This design was run with a modified .lib file in place of the original IHP SG13G2 PDK's. Gate delays, capacitances and power were changed (see the excerpt below), so these are not the results of the original IHP SG13G2. The PDK's .lef, .gds and wire RC files are unchanged.

**src/rtl/care_scheduler.sv**
```systemverilog
// Arbitrates UART care commands (FIFO-buffered) and the periodic decay tick onto one valid/ready action channel.
// Optional: define CARE_DEDUP_EN to drop a command equal to the newest still-queued FIFO entry.
module care_scheduler #(
    parameter int TICK_CYCLES = 27000000,
    parameter int FIFO_DEPTH  = 4,
    parameter int COOLDOWN    = 1024
) (
    input  logic       clk,
    input  logic       reset,
    input  logic       rx_valid,
    input  logic [7:0] rx_data,
    input  logic [7:0] random,
    output logic       act_valid,
    output logic [2:0] act_code,
    output logic       act_dir,
    input  logic       act_ready,
    output logic       second,
    output logic       fifo_full,
    output logic [7:0] drop_cnt
);
    localparam int TW = (TICK_CYCLES > 1) ? $clog2(TICK_CYCLES) : 1;
    localparam int AW = (FIFO_DEPTH > 1) ? $clog2(FIFO_DEPTH) : 1;
    localparam int CW = $clog2(COOLDOWN + 1);
    localparam logic [TW-1:0] TICK_LAST = TW'(TICK_CYCLES - 1);
    localparam logic [AW:0]   FULL_CNT  = (AW + 1)'(FIFO_DEPTH);
    localparam logic [CW-1:0] COOL_INIT = CW'(COOLDOWN);

    typedef enum logic [1:0] {IDLE = 2'd0, ISSUE = 2'd1, COOL = 2'd2} state_t;

    // Map a received byte to {valid, stat code}.
    function automatic logic [3:0] decode_cmd(input logic [7:0] b);
        logic [3:0] r;
        case (b)
            8'h65:   r = 4'b1_000;
            8'h73:   r = 4'b1_001;
            8'h6D:   r = 4'b1_010;
            8'h62:   r = 4'b1_011;
            8'h7A:   r = 4'b1_100;
            8'h70:   r = 4'b1_101;
            default: r = 4'b0_000;
        endcase
        return r;
    endfunction

    state_t        state_r;
    logic [TW-1:0] tick_cnt_r;
    logic          second_r;
    logic          decay_pend_r;
    logic [2:0]    decay_code_r;
    logic [2:0]    mem_r [FIFO_DEPTH];
    logic [AW-1:0] wr_ptr_r, rd_ptr_r;
    logic [AW:0]   count_r, count_nxt_s;
    logic          fifo_full_r;
    logic [7:0]    drop_cnt_r;
    logic          act_valid_r, act_dir_r, src_uart_r, resume_cool_r;
    logic [2:0]    act_code_r;
    logic [CW-1:0] cool_r;

    logic       tick_s, empty_s, full_s, pop_s, push_s, drop_s, dup_s, cmd_ok_s, take_pend_s;
    logic [3:0] dec_s;
    logic       unused_random_s;

    assign unused_random_s = ^random[7:3];
    assign tick_s      = (tick_cnt_r == TICK_LAST);
    assign dec_s       = decode_cmd(rx_data);
    assign cmd_ok_s    = rx_valid & dec_s[3];
    assign empty_s     = (count_r == '0);
    assign full_s      = (count_r == FULL_CNT);
    assign pop_s       = (state_r == IDLE) & ~decay_pend_r & ~empty_s;
    assign take_pend_s = decay_pend_r & ((state_r == IDLE) | (state_r == COOL));
    assign push_s      = cmd_ok_s & ~dup_s & (~full_s | pop_s);
    assign drop_s      = cmd_ok_s & ~dup_s & full_s & ~pop_s;

`ifdef CARE_DEDUP_EN
    logic [2:0] last_code_r;
    // The newest FIFO entry is still queued exactly while the FIFO is non-empty.
    assign dup_s = ~empty_s & (last_code_r == dec_s[2:0]);

    // Remember the code of the most recent push for auto-repeat suppression.
    always_ff @(posedge clk or posedge reset) begin
        if (reset) begin
            last_code_r <= 3'd0;
        end else if (push_s) begin
            last_code_r <= dec_s[2:0];
        end else begin
            last_code_r <= last_code_r;
        end
    end
`else
    assign dup_s = 1'b0;
`endif

    // Next FIFO occupancy.
    always_comb begin
        count_nxt_s = count_r;
        case ({push_s, pop_s})
            2'b10:   count_nxt_s = count_r + (AW + 1)'(1);
            2'b01:   count_nxt_s = count_r - (AW + 1)'(1);
            default: count_nxt_s = count_r;
        endcase
    end

    // Timebase, second toggle and the single pending decay slot (a new tick wins over a clear).
    always_ff @(posedge clk or posedge reset) begin
        if (reset) begin
            tick_cnt_r   <= '0;
            second_r     <= 1'b0;
            decay_pend_r <= 1'b0;
            decay_code_r <= 3'd0;
        end else begin
            if (tick_s) begin
                tick_cnt_r <= '0;
                second_r   <= ~second_r;
            end else begin
                tick_cnt_r <= tick_cnt_r + TW'(1);
            end
            if (tick_s && (random[2:0] < 3'd6)) begin
                decay_pend_r <= 1'b1;
                decay_code_r <= random[2:0];
            end else if (take_pend_s) begin
                decay_pend_r <= 1'b0;
            end else begin
                decay_pend_r <= decay_pend_r;
            end
        end
    end

    // FIFO storage needs no reset; occupancy tracking makes stale entries invisible.
    always_ff @(posedge clk) begin
        if (push_s) begin
            mem_r[wr_ptr_r] <= dec_s[2:0];
        end
    end

    // FIFO pointers, occupancy, full flag and drop counter.
    always_ff @(posedge clk or posedge reset) begin
        if (reset) begin
            wr_ptr_r    <= '0;
            rd_ptr_r    <= '0;
            count_r     <= '0;
            fifo_full_r <= 1'b0;
            drop_cnt_r  <= 8'd0;
        end else begin
            if (push_s) wr_ptr_r <= wr_ptr_r + AW'(1);
            if (pop_s)  rd_ptr_r <= rd_ptr_r + AW'(1);
            count_r     <= count_nxt_s;
            fifo_full_r <= (count_nxt_s == FULL_CNT);
            if (drop_s && (drop_cnt_r != 8'hFF)) drop_cnt_r <= drop_cnt_r + 8'd1;
        end
    end

    // Issue FSM; a decay arriving during cooldown is served with the count frozen.
    always_ff @(posedge clk or posedge reset) begin
        if (reset) begin
            state_r       <= IDLE;
            act_valid_r   <= 1'b0;
            act_code_r    <= 3'd0;
            act_dir_r     <= 1'b0;
            src_uart_r    <= 1'b0;
            resume_cool_r <= 1'b0;
            cool_r        <= '0;
        end else begin
            case (state_r)
                IDLE: begin
                    if (decay_pend_r) begin
                        act_valid_r   <= 1'b1;
                        act_code_r    <= decay_code_r;
                        act_dir_r     <= 1'b1;
                        src_uart_r    <= 1'b0;
                        resume_cool_r <= 1'b0;
                        state_r       <= ISSUE;
                    end else if (!empty_s) begin
                        act_valid_r <= 1'b1;
                        act_code_r  <= mem_r[rd_ptr_r];
                        act_dir_r   <= 1'b0;
                        src_uart_r  <= 1'b1;
                        state_r     <= ISSUE;
                    end else begin
                        state_r <= IDLE;
                    end
                end
                ISSUE: begin
                    if (act_ready) begin
                        act_valid_r <= 1'b0;
                        if (src_uart_r) begin
                            cool_r  <= COOL_INIT;
                            state_r <= COOL;
                        end else if (resume_cool_r) begin
                            state_r <= COOL;
                        end else begin
                            state_r <= IDLE;
                        end
                    end else begin
                        state_r <= ISSUE;
                    end
                end
                COOL: begin
                    if (decay_pend_r) begin
                        act_valid_r   <= 1'b1;
                        act_code_r    <= decay_code_r;
                        act_dir_r     <= 1'b1;
                        src_uart_r    <= 1'b0;
                        resume_cool_r <= 1'b1;
                        state_r       <= ISSUE;
                    end else if (cool_r <= CW'(1)) begin
                        cool_r  <= '0;
                        state_r <= IDLE;
                    end else begin
                        cool_r <= cool_r - CW'(1);
                    end
                end
                default: begin
                    act_valid_r <= 1'b0;
                    state_r     <= IDLE;
                end
            endcase
        end
    end

    assign act_valid = act_valid_r;
    assign act_code  = act_code_r;
    assign act_dir   = act_dir_r;
    assign second    = second_r;
    assign fifo_full = fifo_full_r;
    assign drop_cnt  = drop_cnt_r;
endmodule

```
**config.mk**
```make
export PLATFORM = ihp-sg13g2
export DESIGN_NAME = care_scheduler
export DESIGN_NICKNAME = d
export VERILOG_FILES = /design/src/rtl/care_scheduler.sv
export SDC_FILE = /design/constraint.sdc
export NUM_CORES = 1
export LEC_CHECK = 0
export BUFFER_PORTS_ARGS = -buffer_cell sg13g2_buf_2
export CAP_MARGIN = 20
export CORE_MARGIN = 30
export CORE_UTILIZATION = 40
export DETAILED_ROUTE_END_ITERATION = 10
export LIB_FILES = /design/modified/sg13g2_stdcell_typ_1p20V_25C.lib
export SYNTH_ARGS = -nofsm -noshare
export SYNTH_HDL_FRONTEND = slang
export SYNTH_SLANG_ARGS = --single-unit
```
**constraint.sdc**
```tcl
create_clock -name clk -period 2.5 [get_ports clk]
set_input_delay 0 -clock clk [delete_from_list [all_inputs] [get_ports clk]]
set_output_delay 0 -clock clk [all_outputs]
set_load 0.01 [all_outputs]
```
**ihp-sg13g2_excerpts/config.mk**
```make
# Excerpt of ihp-sg13g2/config.mk
# The design's config.mk overrides what is set with ?=.
export DONT_USE_CELLS += \
sg13g2_lgcp_1 \
sg13g2_sighold \
sg13g2_slgcp_1 \
sg13g2_dfrbp_2
export IO_PLACER_V ?= Metal2
export IO_PLACER_H ?= Metal3
export MIN_ROUTING_LAYER    ?= Metal2
export MAX_ROUTING_LAYER    ?= Metal5
```
**ihp-sg13g2_excerpts/tech.lef**
```lef
# Excerpt of ihp-sg13g2/lef/sg13g2_tech.lef
LAYER Metal1
  TYPE ROUTING ;
  DIRECTION HORIZONTAL ;
  PITCH 0.42 ;
  WIDTH 0.16 ;
END Metal1
LAYER Metal2
  TYPE ROUTING ;
  DIRECTION VERTICAL ;
  PITCH 0.48 ;
  WIDTH 0.20 ;
END Metal2
LAYER Metal3
  TYPE ROUTING ;
  DIRECTION HORIZONTAL ;
  PITCH 0.42 ;
  WIDTH 0.20 ;
END Metal3
LAYER Metal4
  TYPE ROUTING ;
  DIRECTION VERTICAL ;
  PITCH 0.48 ;
  WIDTH 0.20 ;
END Metal4
LAYER Metal5
  TYPE ROUTING ;
  DIRECTION HORIZONTAL ;
  PITCH 0.42 ;
  WIDTH 0.20 ;
END Metal5
# Excerpt of ihp-sg13g2/lef/sg13g2_stdcell.lef
SITE CoreSite
  CLASS CORE ;
  SIZE 0.48 BY 3.78 ;
END CoreSite
```
**ihp-sg13g2_excerpts/setRC.tcl**
```tcl
# Excerpt of ihp-sg13g2/setRC.tcl
# kohm/um and pF/um, for estimates until the routed wires are extracted.
set_layer_rc -layer Metal2 -resistance 2.53519E-03 -capacitance 1.69121E-04
set_layer_rc -layer Metal3 -resistance 1.54329E-03 -capacitance 1.82832E-04
set_layer_rc -layer Metal4 -resistance 6.31424E-04 -capacitance 1.66454E-04
set_layer_rc -layer Metal5 -resistance 6.84051E-04 -capacitance 8.57431E-05
set_wire_rc -signal -resistance 2.07259E-03 -capacitance 1.73072E-04
set_wire_rc -clock -resistance 2.48603E-03 -capacitance 1.44812E-04
```
**ihp-sg13g2_excerpts/modified/cells.lib**
```liberty
/* modified .lib (not the original values) */
/* Excerpt of the modified library that the flow read. It holds, for a selection of cell families,
   the type with the most total area after synthesis of the first run. It also covers part of the
   worst setup path after synthesis of the first run. Delay tables are given for some arcs of that
   path, cut to the rows and columns near its slews and loads. Of an arc's conditions, only those
   that set its delay on the path are kept. The other tables are samples, cut to their first index
   points. Everything else is left out. */
/* /design/modified/sg13g2_stdcell_typ_1p20V_25C.lib (modified) */
library (sg13g2_stdcell_typ_1p20V_25C) {
  delay_model : table_lookup;
  capacitive_load_unit (1,pf);
  leakage_power_unit : "1pW";
  time_unit : "1ns";
  voltage_unit : "1V";
  nom_voltage : 1.2;
  power_lut_template (POWER_7x7ds1) {
    variable_1 : input_transition_time;
    variable_2 : total_output_net_capacitance;
  }
  lu_table_template (TIMING_DELAY_7x7ds1) {
    variable_1 : input_net_transition;
    variable_2 : total_output_net_capacitance;
  }
  power_lut_template (passive_POWER_7x1ds1) {
    variable_1 : input_transition_time;
  }
  cell (sg13g2_a21oi_1) {
    area : 9.072;
    cell_leakage_power : 97.3055;
    pin (Y) {
      direction : "output";
      function : "!((A1*A2)+B1)";
      timing () {
        related_pin : "A1";
        timing_sense : negative_unate;
        timing_type : combinational;
        cell_rise (TIMING_DELAY_7x7ds1) {
          index_1 ("0.0186, 0.0966");
          index_2 ("0.001, 0.0234, 0.039");
          values ( \
            "0.0398737, 0.151898, 0.228426", \
            "0.0617506, 0.179488, 0.256376" \
          );
        }
      }
    }
    pin (A1) {
      direction : "input";
      capacitance : 0.00352629;
      rise_capacitance : 0.00349353;
      fall_capacitance : 0.00355905;
    }
    pin (A2) {
      direction : "input";
      capacitance : 0.0035679;
      rise_capacitance : 0.00362211;
      fall_capacitance : 0.0035137;
    }
    pin (B1) {
      direction : "input";
      capacitance : 0.0033676;
      rise_capacitance : 0.0034501;
      fall_capacitance : 0.00328511;
    }
  }
  cell (sg13g2_and3_1) {
    area : 12.7008;
    pin (X) {
      direction : "output";
      function : "(A*B*C)";
      timing () {
        related_pin : "C";
        timing_sense : positive_unate;
        timing_type : combinational;
        cell_rise (TIMING_DELAY_7x7ds1) {
          index_1 ("0.0966, 0.174, 0.3294, 0.6408");
          index_2 ("0.001, 0.0234, 0.039");
          values ( \
            "0.19008, 0.299536, 0.362907", \
            "0.220002, 0.331557, 0.395292", \
            "0.265651, 0.381509, 0.445244", \
            "0.331462, 0.456365, 0.520705" \
          );
        }
      }
    }
    pin (A) {
      direction : "input";
      capacitance : 0.00253572;
      rise_capacitance : 0.0025286;
      fall_capacitance : 0.00254283;
    }
    pin (B) {
      direction : "input";
      capacitance : 0.00251441;
      rise_capacitance : 0.00255653;
      fall_capacitance : 0.00247229;
    }
    pin (C) {
      direction : "input";
      capacitance : 0.00252248;
      rise_capacitance : 0.00257661;
      fall_capacitance : 0.00246835;
    }
  }
  cell (sg13g2_and4_1) {
    area : 14.5152;
    cell_leakage_power : 195.963;
    pin (X) {
      direction : "output";
      function : "(A*B*C*D)";
    }
    pin (A) {
      direction : "input";
      capacitance : 0.00236977;
      rise_capacitance : 0.0023564;
      fall_capacitance : 0.00238314;
    }
    pin (B) {
      direction : "input";
      capacitance : 0.00249579;
      rise_capacitance : 0.00253026;
      fall_capacitance : 0.00246131;
    }
    pin (C) {
      direction : "input";
      capacitance : 0.00249119;
      rise_capacitance : 0.00253497;
      fall_capacitance : 0.00244741;
    }
    pin (D) {
      direction : "input";
      capacitance : 0.00249915;
      rise_capacitance : 0.00255237;
      fall_capacitance : 0.00244592;
    }
  }
  cell (sg13g2_buf_2) {
    area : 9.072;
    cell_leakage_power : 239.639;
    pin (X) {
      direction : "output";
      function : "A";
    }
    pin (A) {
      direction : "input";
      capacitance : 0.00322169;
      rise_capacitance : 0.00327549;
      fall_capacitance : 0.00316789;
    }
  }
  cell (sg13g2_buf_4) {
    area : 14.5152;
    pin (X) {
      direction : "output";
      function : "A";
      timing () {
        related_pin : "A";
        timing_sense : positive_unate;
        timing_type : combinational;
        cell_rise (TIMING_DELAY_7x7ds1) {
          index_1 ("0.0186, 0.0966, 0.174");
          index_2 ("0.001, 0.0936");
          values ( \
            "0.0644851, 0.13329", \
            "0.102431, 0.172312", \
            "0.129283, 0.201414" \
          );
        }
      }
    }
    pin (A) {
      direction : "input";
      capacitance : 0.00455364;
      rise_capacitance : 0.00474682;
      fall_capacitance : 0.00436049;
    }
  }
  cell (sg13g2_dfrbpq_1) {
    area : 48.9888;
    cell_leakage_power : 658.566;
    pin (Q) {
      direction : "output";
      function : "IQ";
      timing () {
        related_pin : "CLK";
        timing_sense : non_unate;
        timing_type : rising_edge;
        cell_rise (TIMING_DELAY_7x7ds1) {
          index_1 ("0.0186, 0.0966");
          index_2 ("0.001, 0.0234, 0.039");
          values ( \
            "0.207895, 0.294669, 0.35228", \
            "0.257864, 0.345404, 0.403168" \
          );
        }
      }
    }
    pin (CLK) {
      direction : "input";
      capacitance : 0.00276968;
      rise_capacitance : 0.00296935;
      fall_capacitance : 0.00253673;
      internal_power () {
        rise_power (passive_POWER_7x1ds1) {
          index_1 ("0.0186, 0.0966, 0.174");
          values ( \
            "0.0122619, 0.0118332, 0.0118625" \
          );
        }
      }
    }
    pin (D) {
      direction : "input";
      capacitance : 0.00141962;
      rise_capacitance : 0.00140953;
      fall_capacitance : 0.00142972;
    }
    pin (RESET_B) {
      direction : "input";
      capacitance : 0.00508666;
      rise_capacitance : 0.00509659;
      fall_capacitance : 0.00507838;
    }
    ff (IQ,IQN) {
      clear : "RESET_B'";
      clocked_on : "CLK";
      next_state : "D";
    }
  }
  cell (sg13g2_inv_1) {
    area : 5.4432;
    cell_leakage_power : 43.4722;
    pin (Y) {
      direction : "output";
      function : "!(A)";
      timing () {
        related_pin : "A";
        timing_sense : negative_unate;
        timing_type : combinational;
        cell_rise (TIMING_DELAY_7x7ds1) {
          index_1 ("0.0186, 0.0966, 0.174");
          index_2 ("0.001, 0.0234, 0.039");
          values ( \
            "0.0255002, 0.105272, 0.15889", \
            "0.0493934, 0.15795, 0.213704", \
            "0.0613295, 0.199677, 0.261934" \
          );
        }
      }
    }
    pin (A) {
      direction : "input";
      capacitance : 0.00338359;
      rise_capacitance : 0.00344466;
      fall_capacitance : 0.00332254;
    }
  }
  cell (sg13g2_mux2_1) {
    area : 18.144;
    cell_leakage_power : 342.411;
    pin (X) {
      direction : "output";
      function : "(!S*A0)+(S*A1)";
      timing () {
        related_pin : "A0";
        timing_sense : positive_unate;
        timing_type : combinational;
        cell_rise (TIMING_DELAY_7x7ds1) {
          index_1 ("0.0186, 0.0966");
          index_2 ("0.001, 0.0234, 0.039");
          values ( \
            "0.111978, 0.212073, 0.27499", \
            "0.162314, 0.262881, 0.325934" \
          );
        }
      }
      internal_power () {
        related_pin : "S";
        rise_power (POWER_7x7ds1) {
          index_1 ("0.0186, 0.0966");
          index_2 ("0.001, 0.0234");
          values ( \
            "0.00671681, 0.00699845", \
            "0.00664922, 0.00691658" \
          );
        }
      }
    }
    pin (A0) {
      direction : "input";
      capacitance : 0.00336447;
      rise_capacitance : 0.00341584;
      fall_capacitance : 0.00331308;
    }
    pin (A1) {
      direction : "input";
      capacitance : 0.00349038;
      rise_capacitance : 0.00354155;
      fall_capacitance : 0.00343921;
    }
    pin (S) {
      direction : "input";
      capacitance : 0.00611088;
      rise_capacitance : 0.00616687;
      fall_capacitance : 0.00605488;
    }
  }
  cell (sg13g2_nand3_1) {
    area : 9.072;
    cell_leakage_power : 93.2877;
    pin (Y) {
      direction : "output";
      function : "!(A*B*C)";
    }
    pin (A) {
      direction : "input";
      capacitance : 0.00293737;
      rise_capacitance : 0.00297405;
      fall_capacitance : 0.00290068;
    }
    pin (B) {
      direction : "input";
      capacitance : 0.00306968;
      rise_capacitance : 0.00317721;
      fall_capacitance : 0.00296215;
    }
    pin (C) {
      direction : "input";
      capacitance : 0.00303875;
      rise_capacitance : 0.00316226;
      fall_capacitance : 0.00291525;
    }
  }
  cell (sg13g2_nand4_1) {
    area : 10.8864;
    pin (Y) {
      direction : "output";
      function : "!(A*B*C*D)";
      timing () {
        related_pin : "A";
        timing_sense : negative_unate;
        timing_type : combinational;
        cell_fall (TIMING_DELAY_7x7ds1) {
          index_1 ("0.0966, 0.174");
          index_2 ("0.0234, 0.039, 0.0648");
          values ( \
            "0.342266, 0.498431, 0.755932", \
            "0.384486, 0.541633, 0.799238" \
          );
        }
      }
    }
    pin (A) {
      direction : "input";
      capacitance : 0.00292845;
      rise_capacitance : 0.00296052;
      fall_capacitance : 0.00289637;
    }
    pin (B) {
      direction : "input";
      capacitance : 0.00307055;
      rise_capacitance : 0.00316912;
      fall_capacitance : 0.00297196;
    }
    pin (C) {
      direction : "input";
      capacitance : 0.00308965;
      rise_capacitance : 0.00320119;
      fall_capacitance : 0.00297811;
    }
    pin (D) {
      direction : "input";
      capacitance : 0.00305933;
      rise_capacitance : 0.0031837;
      fall_capacitance : 0.00293497;
    }
  }
  cell (sg13g2_nor2_1) {
    area : 7.2576;
    cell_leakage_power : 89.5574;
    pin (Y) {
      direction : "output";
      function : "!(A+B)";
      timing () {
        related_pin : "B";
        timing_sense : negative_unate;
        timing_type : combinational;
        cell_rise (TIMING_DELAY_7x7ds1) {
          index_1 ("0.174, 0.3294, 0.6408");
          index_2 ("0.001, 0.0234");
          values ( \
            "0.0982371, 0.328664", \
            "0.121676, 0.409864", \
            "0.153231, 0.531896" \
          );
        }
      }
    }
    pin (A) {
      direction : "input";
      capacitance : 0.00331434;
      rise_capacitance : 0.00328328;
      fall_capacitance : 0.00334541;
    }
    pin (B) {
      direction : "input";
      capacitance : 0.00318178;
      rise_capacitance : 0.00326212;
      fall_capacitance : 0.00310142;
    }
  }
  cell (sg13g2_o21ai_1) {
    area : 9.072;
    cell_leakage_power : 83.5824;
    pin (Y) {
      direction : "output";
      function : "!((A1+A2)*B1)";
      timing () {
        related_pin : "A1";
        timing_sense : negative_unate;
        timing_type : combinational;
        cell_rise (TIMING_DELAY_7x7ds1) {
          index_1 ("0.0186, 0.0966");
          index_2 ("0.001, 0.0234, 0.039");
          values ( \
            "0.0882308, 0.295188, 0.436899", \
            "0.12586, 0.337962, 0.480047" \
          );
        }
      }
    }
    pin (A1) {
      direction : "input";
      capacitance : 0.00370871;
      rise_capacitance : 0.0038106;
      fall_capacitance : 0.00360681;
    }
    pin (A2) {
      direction : "input";
      capacitance : 0.00367466;
      rise_capacitance : 0.00388029;
      fall_capacitance : 0.00346903;
    }
    pin (B1) {
      direction : "input";
      capacitance : 0.00353059;
      rise_capacitance : 0.00362958;
      fall_capacitance : 0.0034316;
    }
  }
  cell (sg13g2_or2_1) {
    area : 9.072;
    cell_leakage_power : 75.8307;
    pin (X) {
      direction : "output";
      function : "(A+B)";
      timing () {
        related_pin : "A";
        timing_sense : positive_unate;
        timing_type : combinational;
        cell_rise (TIMING_DELAY_7x7ds1) {
          index_1 ("0.0186, 0.0966, 0.174");
          index_2 ("0.001, 0.0234");
          values ( \
            "0.064258, 0.139469", \
            "0.106625, 0.182432", \
            "0.133947, 0.210745" \
          );
        }
      }
    }
    pin (A) {
      direction : "input";
      capacitance : 0.00313531;
      rise_capacitance : 0.00312331;
      fall_capacitance : 0.0031473;
    }
    pin (B) {
      direction : "input";
      capacitance : 0.00291734;
      rise_capacitance : 0.00298318;
      fall_capacitance : 0.00285149;
    }
  }
  cell (sg13g2_tiehi) {
    area : 7.2576;
    cell_leakage_power : 62.7114;
    pin (L_HI) {
      direction : "output";
      function : "1";
    }
  }
  cell (sg13g2_xnor2_1) {
    area : 14.5152;
    cell_leakage_power : 186.976;
    pin (Y) {
      direction : "output";
      function : "!(A^B)";
      timing () {
        related_pin : "B";
        timing_sense : positive_unate;
        timing_type : combinational;
        when : "A";
        cell_rise (TIMING_DELAY_7x7ds1) {
          index_1 ("0.0966, 0.174");
          index_2 ("0.001, 0.0234");
          values ( \
            "0.0923045, 0.155169", \
            "0.111945, 0.175632" \
          );
        }
      }
      internal_power () {
        related_pin : "B";
        rise_power (POWER_7x7ds1) {
          index_1 ("0.0186, 0.0966");
          index_2 ("0.001, 0.0234");
          values ( \
            "0.0058069, 0.00578277", \
            "0.00556075, 0.00567584" \
          );
        }
      }
    }
    pin (A) {
      direction : "input";
      capacitance : 0.00798294;
      rise_capacitance : 0.00803007;
      fall_capacitance : 0.00793581;
    }
    pin (B) {
      direction : "input";
      capacitance : 0.0072254;
      rise_capacitance : 0.00725565;
      fall_capacitance : 0.00719515;
    }
  }
}
```
(results with the modified .lib)
* Yosys cells after proc, flatten, opt, wreduce, memory -nomap -nowiden
Memories as Yosys holds them, arrays and structs flattened. Index checks and enable logic that the tools add are counted.
Word-level totals: bits in registers 66, bits in latches 0, RAM bits 12, bits in read-only memories 0, logic and storage cells 108, memories 1
Memories:
- mem_r | depth 4, width 3, rd ports 1, clocked after Yosys merged registers in 0, write ports 1, RTL line 50 | logic [2:0] mem_r [FIFO_DEPTH];
Cells by class: $add $sub $neg 7, $mul 0, divide/modulo/power cells 0, order comparisons 2, equality and inequality tests 21, shifts and indexed selects 0, mux-type cells 36, bitwise logic cells 14, reductions and logical operators 11
Operators with widths (number):
- 8-bit by 7-bit equality test with 1-bit output (second input constant) | 6
- 11-bit two-way mux | 4
- 25-bit by 1-bit adder with 25-bit output (second input constant) | 1
- 25-bit equality test (second input constant) | 1
- 25-bit two-way mux | 1
- 4-bit case mux with 6 select lines | 1
- 11-bit case mux with 2 select lines | 1
- 1-bit two-way mux | 14
- 3-bit case mux with 2 select lines | 2
- 11-bit by 1-bit <= comparator with 1-bit output (second input constant) | 1
- 11-bit by 1-bit subtractor with 11-bit output (second input constant) | 1
- 2-bit two-way mux | 5
- 2-bit != test (second input constant) | 5
- 3-bit two-way mux | 3
- 3-bit AND reduction | 3
- 8-bit by 1-bit adder with 8-bit output (second input constant) | 1
- 8-bit != test (second input constant) | 1
- 1-bit AND | 7
- 3-bit equality test (second input constant) | 2
- 1-bit case mux with 2 select lines | 3
- 2-bit case mux with 3 select lines | 1
- 2-bit nonzero test | 3
- 1-bit NOT | 5
- 2-bit by 1-bit adder with 2-bit output (second input constant) | 2
- 13 further kinds | 17

* Longest topological paths before layout
Gate-level depths: netlist of the first run.
depth in word-level cells 8, depth in mapped cells 7, depth with buffers taken out 6

* Worst setup path before layout of the first run
No wires, ideal clock.
path kind register to register, start reg tick_cnt_r[0], end reg tick_cnt_r[21], library setup time 0.172 ns, arrival time 1.726 ns, setup slack 0.603 ns, cell stages (with the launch flop) 8, cell sequence dfrbpq_1 > nand4_1 > nor2_2 > and3_1 > buf_4 > nand3_1 > nor2_1 > xnor2_1
On the way: longest elaborated chain between the ends 2
Ends and longest elaborated chain:
- from (decl) | RTL line 46 | logic [TW-1:0] tick_cnt_r;
- from (signal assigned) | RTL line 115 | tick_cnt_r <= tick_cnt_r + TW'(1);
- 25-bit by 1-bit adder with 25-bit output / 25-bit equality test (equally long branches) | RTL line 115, 64
- 25-bit two-way mux (*) | RTL line 111 | if (tick_s) begin
Mark *: on every way between the ends. The rest lies on a longest branch, timed or not. A chain may end at the register's enable or synchronous reset.

* Worst setup path after layout of the first run
start reg tick_cnt_r[10], end reg decay_code_r[1]
On the way: longest elaborated chain between the ends 2
Ends and longest elaborated chain:
- 25-bit equality test | RTL line 64 | assign tick_s = (tick_cnt_r == TICK_LAST);
- 1-bit logical AND | RTL line 117 | if (tick_s && (random[2:0] < 3'd6)) begin
- to (signal assigned) | RTL line 119 | decay_code_r <= random[2:0];
- to (decl) | RTL line 49 | logic [2:0] decay_code_r;
Every way passes these cells.

* Cells and area after synthesis of the first run, for the excerpt's cell types
Cells by type:
- dfrbpq_1 | number 78, total area 3821.1 µm²
- xnor2_1 | number 26, total area 377.4 µm²
- mux2_1 | number 16, total area 290.3 µm²
- nor2_1 | number 39, total area 283.0 µm²
- o21ai_1 | number 20, total area 181.4 µm²
- nand3_1 | number 17, total area 154.2 µm²
- nand4_1 | number 13, total area 141.5 µm²
- inv_1 | number 22, total area 119.8 µm²
- a21oi_1 | number 8, total area 72.6 µm²
- or2_1 | number 8, total area 72.6 µm²
- and4_1 | number 4, total area 58.1 µm²
- buf_2 | number 2, total area 18.1 µm²
- buf_4 | number 1, total area 14.5 µm²
- and3_1 | number 1, total area 12.7 µm²
- tiehi | number 1, total area 7.3 µm²
- types not in the excerpt (16) | number 92, total area 1083.0 µm²
- total | number 348, total area 6707.7 µm²

* Slew, load and delay along the worst setup path after synthesis of the first run
No wires, ideal clock.
Launch: path kind register to register, clock arrival at the launching flip-flop 0.0000 ns
Arc by arc:
- dfrbpq_1 | arc CLK->Q, edges rise->rise, slew at the input 0.0000 ns, output load 0.0206 pF, arc delay 0.2718 ns, output arrival 0.2718 ns
- nand4_1 | arc A->Y, edges rise->fall, slew at the input 0.1230 ns, output load 0.0258 pF, arc delay 0.3812 ns, output arrival 0.6531 ns
- nor2_2 | arc A->Y, edges fall->rise, slew at the input 0.3968 ns, output load 0.0163 pF, arc delay 0.2403 ns, output arrival 0.8934 ns
- and3_1 | arc C->X, edges rise->rise, slew at the input 0.1823 ns, output load 0.0048 pF, arc delay 0.2412 ns, output arrival 1.1345 ns
- buf_4 | arc A->X, edges rise->rise, slew at the input 0.0598 ns, output load 0.0263 pF, arc delay 0.1035 ns, output arrival 1.2380 ns
- nand3_1 | arc C->Y, edges rise->fall, slew at the input 0.0405 ns, output load 0.0162 pF, arc delay 0.1995 ns, output arrival 1.4375 ns
- nor2_1 | arc B->Y, edges fall->rise, slew at the input 0.2401 ns, output load 0.0073 pF, arc delay 0.1794 ns, output arrival 1.6169 ns
- xnor2_1 | arc B->Y, edges rise->rise, slew at the input 0.1565 ns, output load 0.0014 pF, arc delay 0.1087 ns, output arrival 1.7256 ns
End of the path: arrival time 1.7256 ns, data required time 2.3284 ns, setup slack 0.6028 ns

(results with the modified .lib)
==> results.sh, run 1 <==
export IMPL_status="complete, but fails checks"
export IMPL_violations="max-fanout violations"
export IMPL_syn_instance_count=348
export IMPL_rows=34
export IMPL_wire_per_inst_um=23.4
export IMPL_start_util_pct=40.4
export IMPL_cts_buffers=17
export IMPL_holdWs_ns=0.0398
export IMPL_worstMarginPinSlew_ns=0.635
export IMPL_setup_violations=0
export IMPL_synth_distinct_cells=31
export IMPL_worstPathArrival_ns=2.41
export IMPL_ant_nets=0
export IMPL_drv_fanout=1
export IMPL_synth_xor_xnor_area_share_pct=9.52
export IMPL_place_congestion=0.498
export IMPL_dr_pass1_iters=4
export IMPL_die_x_um=189
export IMPL_ys_warnings_count=1
export IMPL_clock_path_buffers=2
export IMPL_wl_metal3_um=3980
export IMPL_final_max_slew_viol_count=0
export IMPL_yosys_mux_area_fraction_pct=6.03
export IMPL_dr_total_vias=2561
export IMPL_synth_area_per_cell_um2=19.3
export IMPL_max_freq_ghz=0.447
export IMPL_synth_area_um2=6710
export IMPL_drt_wl_total_um=10000
export IMPL_area_growth_pct=14.0
export IMPL_htree_levels=4
export IMPL_nets=448
export IMPL_synth_seq_area_share_pct=57.0
export IMPL_drv_cap=0
export IMPL_wl_metal2_um=5930
export IMPL_num_io_pins=35
export IMPL_final_setup_tns_ns=0
export IMPL_clk_latency_ns=0.33
export IMPL_end_kind="flop"
export IMPL_final_cell_mix="dfrbpq_1, nor2_1, buf_2"
export IMPL_post_route_util_pct=46.1
export IMPL_grt_max_degree=17
export IMPL_path_clk_slew_ns=0.03
export IMPL_io_buffers=29
export IMPL_grtUsageTotal_pct=3.88
export IMPL_fp_dieArea_um2=35900
export IMPL_final_common_cell="dfrbpq_1"
export IMPL_cp_data_required_time_ns=2.67
export IMPL_vdd_ir_drop_max_uv=8020
export IMPL_antenna_found_initial=0
export IMPL_cts_num_sinks=78
export IMPL_cts_tree="done"
export IMPL_skew_ns=0.00557
export IMPL_finalHoldViolCount=0
export IMPL_p_leak_nw=660
export IMPL_grt_pass1_vias=2658
export IMPL_nFillCells=952
export IMPL_total_power_mw=3.38
export IMPL_max_slew_margin_pct=74.7
export IMPL_crit_path_start_kind="flop"
export IMPL_gr_total_overflow=0
export IMPL_clockRootBuffer="buf_4"
export IMPL_num_tap_cells=0
export IMPL_grt_pass1_wl_um=16300
export IMPL_fin_crit_ns=2.24
export IMPL_cellPowerDensity_nw_per_um2=442
export IMPL_wl_metal4_um=91
export IMPL_rsz0062_at_grt="false"
export IMPL_post_route_period_util_pct=89.4
export IMPL_drive_gt1_share_pct=12.6
export IMPL_synth_ff_latch_count=78
export IMPL_synth_compound_area_share_pct=4.81
export IMPL_drt_vias_per_instance=5.98
export IMPL_post_dp_hpwl_um=7680
export IMPL_crit_type="reg -> reg"
export IMPL_drc=0
export IMPL_hold_class="in -> async"
export IMPL_fp_dieH_um=189
export IMPL_core_um2=16600
export IMPL_synth_comb_area_leader="simple AND/OR/NAND/NOR gates"
export IMPL_drtIter0Drc=135
export IMPL_synthSimpleGateAreaFrac_pct=20.1
export IMPL_diodes=0
export IMPL_crit_fanout=6
-- per-layer routing --
metal | GRT usage [%] | vias to the layer above | part of all wire, %
Metal2 | 10.2 | 1135 | 59
Metal4 | 0 | 0 | 0.91
Metal1 | - | 1409 | -
Metal3 | 5.81 | 17 | 40
Metal5 | 0 | - | 0
-- where the power goes --
group          total (mW)  internal, mW  switching [mW]
clock               0.712         0.383           0.328
sequential           2.22          2.11           0.112
combinational       0.453         0.182           0.272
total                3.38          2.67           0.711
-- final timing paths --
kind	from	endpoint	slack [ns]	cells after the start
worst max-delay path	tick_cnt_r[10]	decay_code_r[1]	0.26	8
worst min-delay path	reset	tick_cnt_r[1]	0.04	2
worst max register to register	tick_cnt_r[10]	decay_code_r[1]	0.26	8
worst min register to register	second	second	0.36	1
max in group asynchronous	reset	cool_r[1]	1.77	5
min in group clk	rx_data[4]	mem_r[2][1]	0.14	3
-- timing repair --
| action | in CTS | in global routing |
|---|---|---|
| gates resized for setup | 0 | 0 |
| hold buffers | 5 | 0 |
| endpoints found under the setup margin | 0 | 1 |
| endpoints found under the hold margin | 8 | 0 |
| setup buffers | 0 | 3 |
-- Yosys cell counts --
master	n	area share, %
a21o_1	2	0.38
nor4_1	6	0.97
inv_1	22	1.8
nand2_1	21	2.3
dfrbpq_1	78	57
nor3_1	9	1.2
xnor2_1	26	5.6
xor2_1	18	3.9
nand4_1	13	2.1
mux4_1	3	1.7
mux2_1	16	4.3
nand2b_1	7	0.95
nor2_2	1	0.16
or4_1	2	0.43
or2_2	1	0.16
nand3_1	17	2.3
nor4_2	2	0.65
buf_1	2	0.22
nor3_2	3	0.73
nor2b_1	6	0.81
and3_1	1	0.19
a22oi_1	4	0.65
nand3b_1	5	0.95
buf_2	2	0.27
o21ai_1	20	2.7
or2_1	8	1.1
tiehi	1	0.11
buf_4	1	0.22
a21oi_1	8	1.1
nor2_1	39	4.2
and4_1	4	0.87
-- metrics by stage --
stage / setup slack [ns] / instances / instance area (um^2)
final: 0.265 / 428 / 7650
after global routing: 0.112 / 428 / 7650
after CTS: 0.123 / 425 / 7620
after detailed placement: 0.354 / 401 / 7130
after global placement: 0.451 / 401 / 7130
after floorplan: 0.603 / 359 / 6790
-- cell type report --
cell class / instances / area, um^2 / share of cell area (%)
multi-input cells: 242 / 2710 / 35.5
tie cells: 12 / 87.1 / 1.14
repair buffers: 55 / 499 / 6.53
flip-flops and latches: 78 / 3820 / 50.0
inverters: 22 / 120 / 1.57
clock buffers: 19 / 406 / 5.32
-- cell families (layout without fill, tap and decap cells) --
group	count (synthesis)	count (layout)
compound gates	34	34
xor+xnor	44	44
buf+inv	27	96
flops	78	78
mux	19	19
other cells	1	12
simple gates	145	145
-- sequential cells by signal (all words and copies together), names as in the netlist --
signal         count
rd_ptr_r           2
drop_cnt           8
count_r            3
act_dir            1
act_code           3
state_r            2
second             1
fifo_full          1
resume_cool_r      1
act_valid          1
src_uart_r         1
cool_r            11
mem_r             12
tick_cnt_r        25
decay_code_r       3
wr_ptr_r           2
decay_pend_r       1
-- critical path, cell delays in order (launching register included) --
cell and delay, ns:
dfrbpq_1 0.32, nand4_1 0.23, nor3_1 0.18, buf_1 0.16, and4_1 0.43, nor2b_1 0.27, nor2_1 0.08, nor2_1 0.08
dlygate4sd3_1 0.34
(Power assumes the default switching activity.)
==> run 2: changes to the inputs <==
CORE_MARGIN = unset   (was 30)
clock period = 2.63 ns   (was 2.5 ns; I/O delays follow)
(results with the modified .lib)
==> run 2 against run 1 <==
  * The run still ends with max-fanout violations unresolved
  * Sequential power decreased by 5%
  * Die area fell by 25%
  * Largest cell class unchanged
  * Worst hold slack better by 0.066 ns
  * Global-route usage up 1.4 points
  * Combinational power is 7.1% lower
  * Count of clock-buffer cells in the layout unchanged
  * First-iteration DRC count is 24% lower
==> results.sh, run 2 (same netlist as run 1, synthesis figures left out) <==
export IMPL_drt_vias_per_instance=6.03
export IMPL_crit_path_start="state_r[0]"
export IMPL_crit_type="reg -> reg"
export IMPL_fin_area_um2=7630
export IMPL_setup_ws_ns=0.510
export IMPL_clockRootBuffer="buf_4"
export IMPL_clock_path_buffers=2
export IMPL_core_um2=16100
export IMPL_drtIter0Drc=102
export IMPL_die_x_um=164
export IMPL_cp_data_required_time_ns=2.79
export IMPL_dr_pass1_iters=4
export IMPL_fp_dieArea_um2=27100
export IMPL_clk_latency_ns=0.33
export IMPL_r2r_end="cool_r[10]"
export IMPL_top_register="tick_cnt_r"
export IMPL_multi_input_area_um2=2710
export IMPL_total_power_mw=3.21
export IMPL_num_io_pins=35
export IMPL_post_dp_hpwl_um=7230
export IMPL_cts_resized=0
export IMPL_seq_area_um2=3820
export IMPL_dp_slack_ns=0.520
export IMPL_dr_total_vias=2567
export IMPL_hold_class="in -> async"
export IMPL_fp_dieH_um=164
export IMPL_ant_nets=0
export IMPL_max_freq_ghz=0.472
export IMPL_worstMarginPinSlew_ns=0.601
export IMPL_htree_levels=4
export IMPL_grt_pass1_vias=2737
export IMPL_violations="max-fanout violations"
export IMPL_crit_path_start_kind="flop"
export IMPL_nFillCells=932
export IMPL_place_congestion=0.499
export IMPL_r2r_start="state_r[0]"
export IMPL_start_util_pct=41.6
export IMPL_setup_violations=0
export IMPL_final_common_cell="dfrbpq_1"
export IMPL_cts_tree="done"
export IMPL_rsz0062_at_grt="false"
export IMPL_worstPathArrival_ns=2.28
export IMPL_num_tap_cells=0
export IMPL_diodes=0
export IMPL_status="complete, but fails checks"
export IMPL_antenna_found_initial=0
export IMPL_io_buffers=29
export IMPL_finalHoldViolCount=0
export IMPL_skew_ns=0.00455
export IMPL_wire_per_inst_um=22.7
export IMPL_grt_max_degree=17
export IMPL_r2r_cells=7
export IMPL_vdd_ir_drop_max_uv=4610
export IMPL_largest_reg_flops=25
export IMPL_drc=0
export IMPL_p_leak_nw=624
export IMPL_fin_crit_ns=2.12
export IMPL_crit_fanout=6
export IMPL_grtUsageTotal_pct=5.32
export IMPL_final_cell_mix="dfrbpq_1, nor2_1, buf_2"
export IMPL_hold_buffers=5
export IMPL_final_setup_tns_ns=0
export IMPL_end_kind="flop"
export IMPL_post_route_period_util_pct=80.6
export IMPL_max_slew_margin_pct=76.0
export IMPL_drv_cap=0
export IMPL_rows=33
export IMPL_final_max_slew_viol_count=0
export IMPL_postCtsSetupBuffers=0
export IMPL_cellPowerDensity_nw_per_um2=421
export IMPL_drt_wl_total_um=9670
export IMPL_nets=446
export IMPL_drv_fanout=1
export IMPL_placed_cell_area_um2=7140
export IMPL_area_growth_pct=13.8
export IMPL_top_regs="tick_cnt_r: 25 flops, mem_r: 12 flops, cool_r: 11 flops"
export IMPL_cts_buffers=17
export IMPL_drive_gt1_share_pct=12.7
export IMPL_gr_total_overflow=0
export IMPL_path_clk_slew_ns=0.03
export IMPL_cts_num_sinks=78
export IMPL_reg2reg_slack_ns=0.51
export IMPL_grt_pass1_wl_um=16200
run 2: cell types whose count changed in the layout (fill, tap and decap cells not counted):
| cell | change |
|---|---|
| buf_1 | -2 |
run 2: layout make-up:
| type | count | area share (%) |
|---|---|---|
| Timing Repair Buffer | 53 | 6.35 |
| Inverter | 22 | 1.57 |
| Multi-Input combinational cell | 242 | 35.5 |
| Sequential cell | 78 | 50.1 |
| Clock buffer | 19 | 5.33 |
| Tie cell | 12 | 1.14 |
run 2: power by group:
part,internal [mW],switching [mW],total [mW]
Sequential,2.00,0.104,2.11
Combinational,0.172,0.248,0.421
Clock,0.365,0.319,0.685
run 2: worst max-delay path, stage by stage, from the launching register on:
cell	delay [ns]
dfrbpq_1	0.32
buf_1	0.16
nor2b_1	0.25
nand3_1	0.28
a21oi_1	0.25
nand4_1	0.36
o21ai_1	0.23
nand2_1	0.10
run 2: worst max-delay path by stage:
| stage | slack, ns | to |
|---|---|---|
| after global routing | 0.30 | decay_code_r[2] |
| after global placement | 0.59 | cool_r[10] |
| final | 0.51 | cool_r[10] |
| after detailed placement | 0.52 | cool_r[10] |
| after CTS | 0.50 | cool_r[10] |
| after floorplan | 0.73 | tick_cnt_r[21] |
run 2: layer usage:
metal	wire, um	share of wire (%)	GRT usage (%)
Metal5	0	0	0
Metal4	73	0.76	0
Metal3	4260	44	8.68
Metal2	5340	55	13.0
run 2: metrics by stage:
stage                     cells  util, %  hold WS [ns]
after floorplan             359        -         0.111
after global placement      402     44.4         0.219
after detailed placement    402     44.4         0.213
after CTS                   426     47.4        0.0967
after global routing        426     47.4         0.115
final                       426     47.4         0.106
==> run 3: changes to the inputs <==
ABC_AREA = 1   (was unset)
clock period = 2 ns   (was 2.63 ns; I/O delays follow)
(results with the modified .lib)
==> run 3 against run 2 <==
  * The run ends with max-fanout violations, negative setup slack unresolved
  * Synthesized cell count up 21%
  * Non-clock buffer count up 56
  * Register-to-register slack got worse by 0.66 ns
  * Worst hold slack worse by 0.071 ns
  * Fmax decreased by 1.3%
  * Core utilization is 3.9 points higher
  * Via count increased by 20%
  * Critical path depth grew 5
  * Die area increased by 0.51%
  * First-iteration DRC count is 50% higher
  * Critical path type unchanged
==> results.sh, run 3 <==
export IMPL_clock_path_buffers=2
export IMPL_dr_pass1_iters=4
export IMPL_synth_ff_latch_count=78
export IMPL_synth_top_cell_area_share_pct=56.6
export IMPL_synth_common_cells="inv_1, dfrbpq_1, nor2_1"
export IMPL_crit_path_start_kind="flop"
export IMPL_rows=33
export IMPL_drt_wl_total_um=11100
export IMPL_yosys_mux_area_fraction_pct=2.42
export IMPL_p_leak_nw=585
export IMPL_gr_total_overflow=0
export IMPL_post_route_period_util_pct=107
export IMPL_io_buffers=29
export IMPL_drc=0
export IMPL_clk_latency_ns=0.33
export IMPL_path_clk_slew_ns=0.03
export IMPL_core_um2=16200
export IMPL_rsz0062_at_grt="true"
export IMPL_num_tap_cells=0
export IMPL_drv_cap=0
export IMPL_crit_fanout=3
export IMPL_crit_type="reg -> reg"
export IMPL_post_dp_hpwl_um=7770
export IMPL_largest_reg_flops=25
export IMPL_clockRootBuffer="buf_4"
export IMPL_synthFlopType="dfrbpq_1"
export IMPL_die_x_um=165
export IMPL_top_register="tick_cnt_r"
export IMPL_antenna_found_initial=0
export IMPL_cts_buffers=17
export IMPL_synth_area_per_cell_um2=16.0
export IMPL_hold_class="in -> reg"
export IMPL_final_common_cell="inv_1"
export IMPL_synth_distinct_cells=28
export IMPL_synth_area_leaders="dfrbpq_1, inv_1, nor2_1, a21oi_1, nand2_1"
export IMPL_max_slew_margin_pct=84.7
export IMPL_synthSimpleGateAreaFrac_pct=20.9
export IMPL_finalHoldViolCount=0
export IMPL_cts_num_sinks=78
export IMPL_fp_dieArea_um2=27200
export IMPL_skew_ns=0.00528
export IMPL_drtIter0Drc=153
export IMPL_setup_violations=7
export IMPL_drt_vias_per_instance=5.51
export IMPL_fp_dieH_um=165
export IMPL_diodes=0
export IMPL_vdd_ir_drop_max_uv=8740
export IMPL_violations="max-fanout violations, negative setup slack"
export IMPL_nets=580
export IMPL_cts_tree="done"
export IMPL_synth_area_um2=6750
export IMPL_post_route_util_pct=51.3
export IMPL_area_growth_pct=22.9
export IMPL_max_freq_ghz=0.466
export IMPL_synth_top_area_cell="dfrbpq_1"
export IMPL_ant_nets=0
export IMPL_ys_warnings_count=1
export IMPL_nFillCells=937
export IMPL_cellPowerDensity_nw_per_um2=529
export IMPL_grt_max_degree=17
export IMPL_setup_ws_ns=-0.148
export IMPL_synth_xor_xnor_area_share_pct=4.73
export IMPL_dp_cells=499
export IMPL_instances_no_fill=560
export IMPL_grt_pass1_vias=3177
export IMPL_synth_compound_area_share_pct=8.09
export IMPL_grt_pass1_wl_um=17900
export IMPL_htree_levels=4
export IMPL_end_kind="flop"
export IMPL_num_io_pins=35
export IMPL_synth_seq_area_share_pct=56.6
export IMPL_drive_gt1_share_pct=19.5
export IMPL_final_cell_mix="inv_1, dfrbpq_1, buf_1"
export IMPL_final_max_slew_viol_count=0
export IMPL_top_regs="tick_cnt_r: 25 flops, mem_r: 12 flops, cool_r: 11 flops"
export IMPL_drv_fanout=1
export IMPL_cp_data_required_time_ns=2.17
export IMPL_worstMarginPinSlew_ns=0.385
export IMPL_start_util_pct=41.8
export IMPL_syn_instance_count=422
export IMPL_grtUsageTotal_pct=5.71
export IMPL_place_congestion=0.472
export IMPL_dr_total_vias=3083
export IMPL_wire_per_inst_um=19.7
export IMPL_status="complete, but fails checks"
export IMPL_worstPathArrival_ns=2.31
export IMPL_synth_comb_area_leader="simple AND/OR/NAND/NOR gates"
export IMPL_synth_most_common_cell="inv_1"
export IMPL_fin_crit_ns=2.15
## run 3: cell count changes in the layout (fill, tap and decap cells not counted), moves of 10 or more
| cell | previous run | this run |
|---|---|---|
| a21oi_1 | 8 | 35 |
| buf_1 | 20 | 63 |
| buf_2 | 30 | 44 |
| inv_1 | 22 | 80 |
| nor2_2 | 1 | 13 |
| xor2_1 | 18 | 4 |
| o21ai_1 | 20 | 10 |
| nand2_1 | 21 | 41 |
## run 3: critical path, cell delays in order, from the launching register on
cell	delay, ns
dfrbpq_2	0.25
nand3_1	0.17
nor3_2	0.19
nand4_1	0.23
buf_2	0.13
buf_2	0.08
nor3_2	0.14
nand4_1	0.21
buf_2	0.12
buf_2	0.09
o21ai_1	0.18
nand3_1	0.15
inv_1	0.06
## run 3: final timing paths
kind	startpoint	endpoint	slack (ns)	cells after the start
min in group asynchronous	reset	tick_cnt_r[5]	0.16	2
min reg2reg	tick_cnt_r[3]	tick_cnt_r[3]	0.36	1
max	tick_cnt_r[2]	tick_cnt_r[20]	-0.15	12
min	rx_valid	wr_ptr_r[1]	0.03	6
max reg2reg	tick_cnt_r[2]	tick_cnt_r[20]	-0.15	12
max in group asynchronous	reset	tick_cnt_r[12]	1.41	4
## run 3: metrics by stage
| step | instance area [um^2] | TNS [ns] | hold WS, ns | setup slack (ns) | total power, mW |
|---|---|---|---|---|---|
| global placement | 7380 | -0.0319 | 0.246 | -0.0282 | 3.46 |
| finish | 8300 | -0.410 | 0.0344 | -0.148 | 4.39 |
| floorplan | 6850 | -2.81 | 0.177 | -0.419 | 3.28 |
| detailed placement | 7380 | -0.620 | 0.261 | -0.153 | 3.48 |
| CTS | 8060 | 0 | 0.0492 | 0.00400 | 4.39 |
| global route | 8300 | -1.62 | 0.0456 | -0.186 | 4.61 |
## run 3: kinds of logic after synthesis
logic type	Yosys count
AO/OA/AOI/OAI	57
XOR/XNOR	22
buffers and inverters	87
flip-flops	78
multiplexers	9
other	1
AND/OR/NAND/NOR	168
## run 3: layout make-up
type	instances	area, um^2	area share (%)
Clock buffer	19	406	4.90
Inverter	86	479	5.77
Multi-Input combinational cell	256	2590	31.2
Sequential cell	78	3830	46.1
Tie cell	12	87.1	1.05
Timing Repair Buffer	109	907	10.9
## run 3: report_power, final
| group | switching [mW] | internal (mW) |
|---|---|---|
| sequential | 0.113 | 2.67 |
| clock | 0.419 | 0.480 |
| combinational | 0.458 | 0.247 |
## run 3: layer usage
layer / wire length (um) / track usage [%] / vias to the layer above
Metal4: 166 / 0 / 2
Metal3: 4740 / 9.42 / 48
Metal1: - / - / 1672
Metal5: 9 / 0 / -
Metal2: 6140 / 13.9 / 1361
## run 3: timing repair
item                                    in CTS  in global routing
cloned                                       0                  0
pin swaps                                    3                 14
resized for setup                            1                 47
endpoints found under the setup margin       9                 35
hold buffers                                 4                  0
setup buffers                               28                 18
endpoints found under the hold margin        5                  0
